File: src/rtl/demorgan_sweep_ctrl.sv
// -----------------------------------------------------------------------------
// demorgan_sweep_ctrl
//   Self-test sequencer for the demorgan datapath. On start it drives the four
//   input vectors {A,B} = 00,01,10,11 into one demorgan instance. It holds each
//   vector for SETTLE_CYCLES cycles and then checks all six datapath outputs.
//   The sweep result is reported as a pass flag, a per-vector failure mask and
//   a failing-vector count.
//
// Parameters
//   SETTLE_CYCLES  cycles A/B are held before the outputs are checked (0 -> 1)
//
// Ports
//   clk        in   clock, all state on rising edge
//   reset      in   synchronous, active-high reset
//   start      in   begin a sweep; sampled only in IDLE
//   A, B       out  registered datapath inputs
//   nA, nB, n_AandB, nAornB, n_AorB, nAandnB
//              in   datapath outputs under test
//   busy       out  high while settling or checking
//   done       out  one-cycle pulse at end of sweep
//   pass       out  1 = no failing vector; valid from done until next start
//   fail_mask  out  bit i set = vector {A,B}=i failed
//   err_count  out  number of failing vectors (0..4)
//
// Build option
//   DEMORGAN_SWEEP_STOP_ON_FAIL_EN : when defined, the first failing vector
//   ends the sweep immediately, with A/B holding that vector.
// -----------------------------------------------------------------------------
module demorgan_sweep_ctrl #(
  parameter int SETTLE_CYCLES = 1
) (
  input  logic       clk,
  input  logic       reset,
  input  logic       start,
  output logic       A,
  output logic       B,
  input  logic       nA,
  input  logic       nB,
  input  logic       n_AandB,
  input  logic       nAornB,
  input  logic       n_AorB,
  input  logic       nAandnB,
  output logic       busy,
  output logic       done,
  output logic       pass,
  output logic [3:0] fail_mask,
  output logic [2:0] err_count
);

  localparam int SETTLE_EFF = (SETTLE_CYCLES < 1) ? 1 : SETTLE_CYCLES;
  localparam int CNT_W      = (SETTLE_EFF > 1) ? $clog2(SETTLE_EFF) : 1;
  localparam logic [CNT_W-1:0] CNT_RELOAD = CNT_W'(SETTLE_EFF - 1);

`ifdef DEMORGAN_SWEEP_STOP_ON_FAIL_EN
  localparam logic STOP_ON_FAIL = 1'b1;
`else
  localparam logic STOP_ON_FAIL = 1'b0;
`endif

  typedef enum logic [1:0] {IDLE, SETTLE, CHECK, DONE} state_t;

  state_t           state_q, state_d;
  logic [1:0]       vec_q, vec_d;
  logic [CNT_W-1:0] cnt_q, cnt_d;
  logic             a_q, a_d, b_q, b_d;
  logic             pass_q, pass_d;
  logic [3:0]       mask_q, mask_d;
  logic [2:0]       err_q, err_d;

  logic             vec_fail;
  logic [3:0]       mask_upd;
  logic [2:0]       err_upd;

  always_ff @(posedge clk) begin
    if (reset) begin
      state_q <= IDLE;
      vec_q   <= 2'd0;
      cnt_q   <= '0;
      a_q     <= 1'b0;
      b_q     <= 1'b0;
      pass_q  <= 1'b0;
      mask_q  <= 4'd0;
      err_q   <= 3'd0;
    end else begin
      state_q <= state_d;
      vec_q   <= vec_d;
      cnt_q   <= cnt_d;
      a_q     <= a_d;
      b_q     <= b_d;
      pass_q  <= pass_d;
      mask_q  <= mask_d;
      err_q   <= err_d;
    end
  end

  always_comb begin
    state_d = state_q;
    vec_d   = vec_q;
    cnt_d   = cnt_q;
    a_d     = a_q;
    b_d     = b_q;
    pass_d  = pass_q;
    mask_d  = mask_q;
    err_d   = err_q;

    // Case-inequality so that X/Z from the datapath counts as a mismatch.
    // nAornB and nAandnB are the De Morgan forms of n_AandB and n_AorB.
    vec_fail = (nA      !== ~a_q)          ||
               (nB      !== ~b_q)          ||
               (n_AandB !== ~(a_q & b_q))  ||
               (nAornB  !== ~(a_q & b_q))  ||
               (n_AorB  !== ~(a_q | b_q))  ||
               (nAandnB !== ~(a_q | b_q));
    mask_upd = mask_q | (vec_fail ? (4'b0001 << vec_q) : 4'b0000);
    err_upd  = (vec_fail && (err_q != 3'd4)) ? err_q + 3'd1 : err_q;

    case (state_q)
      IDLE: begin
        if (start) begin
          vec_d   = 2'd0;
          a_d     = 1'b0;
          b_d     = 1'b0;
          mask_d  = 4'd0;
          err_d   = 3'd0;
          pass_d  = 1'b0;
          cnt_d   = CNT_RELOAD;
          state_d = SETTLE;
        end
      end
      SETTLE: begin
        if (cnt_q == '0) state_d = CHECK;
        else             cnt_d   = cnt_q - 1'b1;
      end
      CHECK: begin
        mask_d = mask_upd;
        err_d  = err_upd;
        if ((vec_q == 2'd3) || (STOP_ON_FAIL && vec_fail)) begin
          // pass is registered here so it is already valid in the done cycle
          pass_d  = (err_upd == 3'd0);
          state_d = DONE;
        end else begin
          vec_d      = vec_q + 2'd1;
          {a_d, b_d} = vec_q + 2'd1;
          cnt_d      = CNT_RELOAD;
          state_d    = SETTLE;
        end
      end
      DONE: begin
        state_d = IDLE;
      end
      default: state_d = IDLE;
    endcase
  end

  assign A         = a_q;
  assign B         = b_q;
  assign busy      = (state_q == SETTLE) || (state_q == CHECK);
  assign done      = (state_q == DONE);
  assign pass      = pass_q;
  assign fail_mask = mask_q;
  assign err_count = err_q;

endmodule
File: config.mk
export PLATFORM = asap7
export DESIGN_NAME = demorgan_sweep_ctrl
export DESIGN_NICKNAME = d
export VERILOG_FILES = /design/src/rtl/demorgan_sweep_ctrl.sv
export SDC_FILE = /design/constraint.sdc
export NUM_CORES = 1
export LEC_CHECK = 0
export BUFFER_PORTS_ARGS = -buffer_cell BUFx2_ASAP7_75t_R
export CAP_MARGIN = 0
export CORE_MARGIN = 1.5
export CORE_UTILIZATION = 54
export CORNER = TC
export DETAILED_ROUTE_END_ITERATION = 6
export PLACE_DENSITY = 0.87
export SLEW_MARGIN = 40
export SYNTH_ARGS = -nofsm -noshare
export SYNTH_HDL_FRONTEND = slang
export SYNTH_SLANG_ARGS = --single-unit
File: constraint.sdc
# times in ps, capacitances in fF
create_clock -name clk -period 420 [get_ports clk]
set_input_delay 63 -clock clk [delete_from_list [all_inputs] [get_ports clk]]
set_output_delay 63 -clock clk [all_outputs]
set_load 0.5 [all_outputs]
==> flow_summary.ini, run 1 <==
[outcome]
status = completed

[cts]
htreeDepth = 1
cts_made_buffers = 3
clk_pin_slew_ps = 21
cts_buffer_depth = 2
clock-sinks = 12
clock_latency_ps = 41
cts_tree = built
cts_setup_buffers = 0
ctsHoldBuffers = 0
cts_resized = 0
cts_root_buffer = BUFx2

[timing]
slew_violations = 0
skew_ps = 2.186
period_minus_slack_ps = 275.7
setup_viol = 0
fin_ws_ps = 144.3
timing_hold_violations_final = 0
period_share = 0.6564
tightest_slew_ps = 77.95
rsz0062_at_grt = no
slew-limit-headroom = 0.7564
holdWs_ps = 36.86
setup_tns_ps = 0
fmax_mhz = 3627

[grt]
grt_use_m3 = 0.08476
use_m2 = 0.09994
grtUsagem4 = 0.02677
gr-max-usage-layer = M2
grt_pass1_vias = 795
grt_max_degree = 10
grt_pass1_wl_um = 348
grt.total_usage = 0.04701
gr-total-overflow = 0

[place]
hpwlAfterDp_um = 163.5
dpl-instance-area_um2 = 12.42
dp_slack_ps = 134.0
io_buffers = 20
gp_congestion = 0.5310

[pwr]
cellPowerDensity_mw_per_mm2 = 4956
p_leak_nw = 11.53
peakVddDrop_mv = 1.531

[setup_path]
reg2reg_depth = 5
critical-path-top-delay-family = flip-flops
cp_cell_sequence = INVx1 -> AND2x2 -> OR2x2 -> BUFx2
path_max_fanout = 6
cp_slowest_stage_delay_ps = 63
critPathSlowestCell = DFFHQNx1
cp-start-kind = register
critPathRequiredTime_ps = 357
cp_data_arrival_time_ps = 213
path_depth = 4
critPathKind = register to output pin
worstReg2RegStart = A
cp-startpoint = state_q[1]
worst-path-buf-inv = 2
endpoint_kind = output pin

[route]
via_count = 844
wl_um = 201
dr.pass1.iters = 2
drcViolationCount = 0
post_drt_wl_per_cell_um = 1.523
drtIter0Drc = 24
routed_via_density = 6.394
ant_nets = 0

[synthesis]
syn_area_per_cell_um2 = 0.1273
netlist_instances = 83
synth.distinct_cells = 26
synth.ff_latch_count = 12
synth_seq_area_share = 0.3310
syn_nets = 92
synth_area_um2 = 10.57
ys_warn_count = 1

[cells_and_area]
synthToLayoutAreaGrowth_pct = 19.59
antenna_cells = 0
fin_area_um2 = 12.64
postLayoutCoreUtil = 0.7136
nets = 113
drive_gt1_frac = 0.4608

[floorplanning]
start_util = 0.5967
die_area_um2 = 55.12
core_area_um2 = 17.71
rows = 15
die_w_um = 7.424
ios = 21
die_y_um = 7.424

[worst_hold_path]
hp-start = reset
min_path_cells = 2
min_path_type = primary input to register

[run]
max_cap_viol_count = 0
-- power breakdown --
part	internal, mW	switching, mW
Combinational	0.00429	0.00441
Sequential	0.0347	0.00134
Clock	0.00738	0.0105
-- synthesized netlist by cell type (all sizes together) --
master,n,area [um2]
BUF,4,0.4811
AO33,1,0.1458
AO32,5,0.5832
NOR2,6,0.5249
INV,15,0.7290
OR4,1,0.1021
OR3,1,0.08748
OR5,2,0.2333
XNOR2,1,0.1750
AND2,5,0.4374
AO31,1,0.2333
OAI21,2,0.2333
AND4,6,0.6269
AOI211,1,0.1750
AND3,6,0.5249
OR2,1,0.08748
AO21,1,0.08748
OA31,3,0.6561
DFFHQN,12,3.499
OA211,2,0.2333
OA21,7,0.7144
-- through the flow --
step / instances / total power, mW
after floorplan: 83 / 0.04320
after global placement: 129 / 0.04595
after detailed placement: 129 / 0.04607
after CTS: 132 / 0.06258
after global routing: 132 / 0.06395
final: 132 / 0.06264
-- sequential cells by signal (all words and copies together) (netlist names) --
register and flops:
pass 1, fail_mask 4, state_q 2, A 1, B 1, err_count 3
-- final timing paths --
path             endpoint  slack, ps
max                  busy        144
min            state_q[0]         37
min reg2reg  fail_mask[0]         64
max reg2reg  err_count[2]        146
-- logic make-up (layout without fill, tap and decap cells) --
family          count (synthesis)  in the layout  synth area share
xor+xnor                        1              1           0.01655
flops                          12             12            0.3310
buf+inv                        19             38            0.1145
compound gates                 23             23            0.2897
simple gates                   28             28            0.2483
-- per-layer routing --
metal  wire length, um  part of all wire
M7                   0                 0
M5                   6             0.030
M3                  90              0.45
M4                  27              0.13
M6                   0                 0
M2                  77              0.38
-- final cells by class --
type                       instances  area (um2)
fill                             101       5.074
inverter                          15      0.7290
sequential                        12       3.499
clock buffer                       3      0.2187
tap                               30      0.8748
multi-input combinational         52       5.861
timing repair buffer              20       1.458
-- worst register-to-register path, stage delays in order (launching register included) --
cell and delay [ps]:
DFFHQNx1 84, AOI211x1 33, OA211x2 41, OA21x2 25, OR5x1 48, AO33x2 39
-- placed cells by master (no fill, tap or decap) --
cell type | netlist | final
AND2x2 | 5 | 5
AND3x1 | 6 | 6
AND4x1 | 5 | 5
AND4x2 | 1 | 1
AO21x1 | 1 | 1
AO31x2 | 1 | 1
AO32x1 | 5 | 5
AO33x2 | 1 | 1
AOI211x1 | 1 | 1
BUFx2 | 1 | 23
DFFHQNx1 | 12 | 12
INVx1 | 12 | 12
INVx2 | 2 | 2
INVx4 | 1 | 1
NOR2x1 | 6 | 6
OA211x2 | 2 | 2
OA21x2 | 7 | 7
OA31x2 | 3 | 3
OAI21x1 | 2 | 2
OR2x2 | 1 | 1
OR3x1 | 1 | 1
OR4x1 | 1 | 1
OR5x1 | 2 | 2
XNOR2x1 | 1 | 1
Note: power is estimated with default switching activity, not from simulation.
==> inputs of run 2 (changes only) <==
--- a/config.mk
+++ b/config.mk
@@ -8,10 +8,10 @@
 export BUFFER_PORTS_ARGS = -buffer_cell BUFx2_ASAP7_75t_R
 export CAP_MARGIN = 0
 export CORE_MARGIN = 1.5
-export CORE_UTILIZATION = 54
+export CORE_UTILIZATION = 52
 export CORNER = TC
 export DETAILED_ROUTE_END_ITERATION = 6
-export PLACE_DENSITY = 0.87
+export PLACE_DENSITY = 0.84
 export SLEW_MARGIN = 40
 export SYNTH_ARGS = -nofsm -noshare
 export SYNTH_HDL_FRONTEND = slang
==> constraint.sdc (replaced) <==
# times in ps, capacitances in fF
create_clock -name clk -period 270 [get_ports clk]
set_input_delay 40.5 -clock clk [delete_from_list [all_inputs] [get_ports clk]]
set_output_delay 40.5 -clock clk [all_outputs]
set_load 0.5 [all_outputs]
==> run 2 against run 1 <==
Effect of this change:
- clock power grew 56%
- via count grew 3.4%
- combinational power grew 81%
- utilization shrank 3.5 points
- die area grew 2.3%
- final cell count grew 5.3%
- clock skew grew 0.20 ps
- non-clock buffer count grew 5
- sequential share of layout area shrank 1.0 points
- register-to-register slack lost 140 ps
- clock-buffer cell count is the same
- sequential power grew 53%
- highest routed layer unchanged
==> flow_summary.ini, run 2 (synthesized netlist as in run 1, its figures left out) <==
[timing]
holdWs_ps = 13.00
skew_ps = 2.384
fmax_mhz = 3806
slew_violations = 0
slew-limit-headroom = 0.7806
period_share = 0.9730
timing_hold_violations_final = 0
setup_viol = 0
setup_tns_ps = 0
tightest_slew_ps = 70.22
rsz0062_at_grt = no
period_minus_slack_ps = 262.7

[cells_and_area]
drive_gt1_frac = 0.4860
synthToLayoutAreaGrowth_pct = 24.28
largest_reg_flops = 4
final_common_cell = BUFx2
final_cell_mix = BUFx2, DFFHQNx1, INVx1
n_fill_cell = 113
antenna_cells = 0
nets = 118

[worst_hold_path]
min_path_type = primary input to register

[cts]
cts_root_buffer = BUFx2
cts_made_buffers = 3
clock-sinks = 12
htreeDepth = 1
cts_buffer_depth = 2
clock_latency_ps = 41
cts_setup_buffers = 0
ctsHoldBuffers = 0
clk_pin_slew_ps = 21
cts_tree = built
cts_resized = 0

[floorplanning]
die_area_um2 = 56.37
die_y_um = 7.508
rows = 16
die_w_um = 7.508
ios = 21
start_util = 0.5459
core_area_um2 = 19.36

[setup_path]
path_max_fanout = 6
critPathRequiredTime_ps = 307
critPathKind = register to register
cp_data_arrival_time_ps = 299
cp-start-kind = register
endpoint_kind = register

[grt]
grt_pass1_vias = 768
grt.total_usage = 0.04954
grt_pass1_wl_um = 357
grt_max_degree = 9
gr-total-overflow = 0

[route]
m3_length_um = 98
routed_via_density = 6.281
drtIter0Drc = 32
wl_um = 216
wl_m4_um = 25
drcViolationCount = 0
ant_nets = 0
via_count = 873
dr.pass1.iters = 2
routed.top_layer = M5
post_drt_wl_per_cell_um = 1.554
wl_m2_um = 84

[run]
max_cap_viol_count = 0

[pwr]
p_sw_frac = 0.2601
clock_power_share = 0.283
power.switching_mw = 0.02575
peakVddDrop_mv = 2.127
seqPwrFrac = 0.557
p_comb_frac = 0.160
p_leak_nw = 12.33
p_int_mw = 0.07325
cellPowerDensity_mw_per_mm2 = 7537

[place]
gp_congestion = 0.4907
io_buffers = 20
hpwlAfterDp_um = 167.7

[outcome]
status = completed
run 2: through the flow:
step	power (mW)	worst slack, ps	utilization	instance area [um2]	cells
3_5_place_dp	0.07303	6.919	0.6672	12.92	136
6_report	0.09902	7.290	0.6785	13.14	139
3_3_place_gp	0.07286	10.04	0.6672	12.92	136
2_1_floorplan	0.06719	31.06	-	10.57	83
5_1_grt	0.1018	0.03245	0.6785	13.14	139
4_1_cts	0.09906	9.263	0.6785	13.14	139
run 2: worst max-delay path, cell delays in order, from the launching register on:
cell,delay (ps)
DFFHQNx1,76
AOI211x1,28
OA211x2,41
OA21x2,25
OR5x1,49
AO33x2,39
run 2: final cells by class:
cell class,count,area [um2],area share
multi-input combinational,52,5.861,0.4462
timing repair buffer,25,1.895,0.1443
clock buffer,3,0.2187,0.01665
inverter,15,0.7290,0.05549
sequential,12,3.499,0.2664
tap,32,0.9331,0.07103
run 2: power groups by stage:
stage | logic [mW] | clock network [mW] | registers (mW)
6_report | 0.0158 | 0.0280 | 0.0552
4_1_cts | 0.0158 | 0.0281 | 0.0552
2_1_floorplan | 0.0104 | 0 | 0.0568
3_5_place_dp | 0.0158 | 0 | 0.0573
5_1_grt | 0.0165 | 0.0301 | 0.0551
3_3_place_gp | 0.0156 | 0 | 0.0572
run 2: worst paths after layout:
path	start	end	slack [ps]	cells past startpoint
worst max-delay path	A	err_count[2]	7	5
worst min-delay path	reset	state_q[0]	13	2
worst max register to register	A	err_count[2]	7	5
worst min register to register	fail_mask[0]	fail_mask[0]	64	2
run 2: layer usage:
| metal | GRT usage | vias to the layer above |
|---|---|---|
| M5 | 0.02135 | 0 |
| M1 | - | 346 |
| M3 | 0.08977 | 63 |
| M7 | 0 | - |
| M6 | 0 | 0 |
| M4 | 0.02462 | 15 |
| M2 | 0.1071 | 449 |
==> inputs of run 3 (changes only) <==
--- a/config.mk
+++ b/config.mk
@@ -8,10 +8,12 @@
 export BUFFER_PORTS_ARGS = -buffer_cell BUFx2_ASAP7_75t_R
 export CAP_MARGIN = 0
 export CORE_MARGIN = 1.5
-export CORE_UTILIZATION = 52
+export CORE_UTILIZATION = 54
 export CORNER = TC
+export CTS_BUF_LIST = BUFx8_ASAP7_75t_R
+export CTS_CLUSTER_SIZE = 20
 export DETAILED_ROUTE_END_ITERATION = 6
-export PLACE_DENSITY = 0.84
+export PLACE_DENSITY = 0.87
 export SLEW_MARGIN = 40
 export SYNTH_ARGS = -nofsm -noshare
 export SYNTH_HDL_FRONTEND = slang
==> run 3 against run 2 <==
Effect of this change:
- combinational power is 3% lower
- hold slack better by 1.1 ps
- power increased by 41%
- first-iteration DRC count is 13% lower
- clock power is 150% higher
- clock-buffer cell count grew 1
- sequential share of layout area down 0.58 points
- setup slack gained 4.7 ps
- utilization increased by 8.3 points
==> flow_summary.ini, run 3 (synthesized netlist as in run 1, its figures left out) <==
[worst_hold_path]
min_path_type = primary input to register

[route]
drcViolationCount = 0
ant_nets = 0
wl_m4_um = 26
post_drt_wl_per_cell_um = 1.518
routed_via_density = 6.124
via_count = 839
m3_length_um = 88
wl_m2_um = 87
dr.pass1.iters = 2
wl_um = 208
drtIter0Drc = 28

[timing]
timing_hold_violations_final = 0
rsz0062_at_grt = no
slew_violations = 0
tightest_slew_ps = 63.01
period_share = 0.9555
skew_ps = 1.068
fmax_mhz = 3876
period_minus_slack_ps = 258.0
setup_viol = 0
slew-limit-headroom = 0.8031
setup_tns_ps = 0

[place]
dpl-instance-area_um2 = 12.77
hpwlAfterDp_um = 167.3
gp_congestion = 0.5034
io_buffers = 20

[grt]
grt_pass1_wl_um = 352
grt_max_degree = 9
grt.total_usage = 0.04764
grt_pass1_vias = 777
gr-total-overflow = 0

[setup_path]
cp_data_arrival_time_ps = 296
endpoint_kind = register
path_max_fanout = 7
critPathKind = register to register
cp-start-kind = register
critPathRequiredTime_ps = 308

[outcome]
status = completed

[pwr]
cellPowerDensity_mw_per_mm2 = 10380
p_leak_nw = 13.03
peakVddDrop_mv = 4.247

[floorplanning]
rows = 15
die_area_um2 = 55.12
core_area_um2 = 17.71
ios = 21
die_y_um = 7.424
start_util = 0.5967
die_w_um = 7.424

[cts]
cts_setup_buffers = 0
cts_root_buffer = BUFx8
cts_made_buffers = 3
clk_pin_slew_ps = 12
htreeDepth = 1
clock-sinks = 12
clock_latency_ps = 43
cts_tree = built
ctsHoldBuffers = 0
cts_buffer_depth = 2

[cells_and_area]
synthToLayoutAreaGrowth_pct = 27.59
antenna_cells = 0
final_cell_mix = BUFx2, INVx1, DFFHQNx1
final_common_cell = BUFx2
fin_area_um2 = 13.49
nets = 117
drive_gt1_frac = 0.4953
largest_reg_flops = 4
postLayoutCoreUtil = 0.7613

[run]
max_cap_viol_count = 0
run 3: metal layers:
layer / up-vias / global-route usage / share of wire
M1: 345 / - / -
M2: 415 / 0.1108 / 0.42
M3: 67 / 0.07980 / 0.42
M4: 12 / 0.02677 / 0.13
M5: 0 / 0.01690 / 0.024
M6: 0 / 0 / 0
M7: - / 0 / 0
run 3: critical path, cell delays in order (launching register included):
cell	delay (ps)
DFFHQNx1	75
AOI211x1	26
OA211x2	40
OA21x2	25
OR5x1	47
AO33x2	39
run 3: cell type report:
class                   instances  area [um2]
clock buffers                   4      0.6998
flip-flops and latches         12       3.514
inverters                      15      0.7290
fillers                        93       4.228
repair buffers                 24       1.808
well taps                      30      0.8748
multi-input cells              52       5.861
run 3: per-stage QoR:
stage | setup WS [ps] | cells | total power, mW | hold slack, ps
2_1_floorplan | 31.06 | 83 | 0.06719 | 37.91
3_3_place_gp | 9.399 | 133 | 0.07249 | 59.68
3_5_place_dp | 6.371 | 133 | 0.07264 | 59.96
4_1_cts | 3.522 | 137 | 0.1403 | 14.11
5_1_grt | 6.088 | 137 | 0.1433 | 14.40
6_report | 12.01 | 137 | 0.1401 | 14.12
run 3: path summary, 6_finish.rpt:
kind,start,end,cells after the start,slack (ps)
worst min register to register,fail_mask[3],fail_mask[3],2,64
worst max-delay path,B,err_count[2],5,12
worst min-delay path,reset,state_q[0],2,14
worst max register to register,B,err_count[2],5,12
run 3: what timing repair did:
action                     4_1_cts  5_1_grt
setup endpoints to repair        0        1
gates resized for setup          0        1
hold endpoints to repair         0        0
run 3: report_power, final:
group / leakage (nW) / internal [mW] / switching, mW
combinational: 9.38 / 0.00747 / 0.00783
sequential: 2.70 / 0.0547 / 0.00135
clock: 0.955 / 0.0499 / 0.0188
total: 13.0 / 0.112 / 0.0279
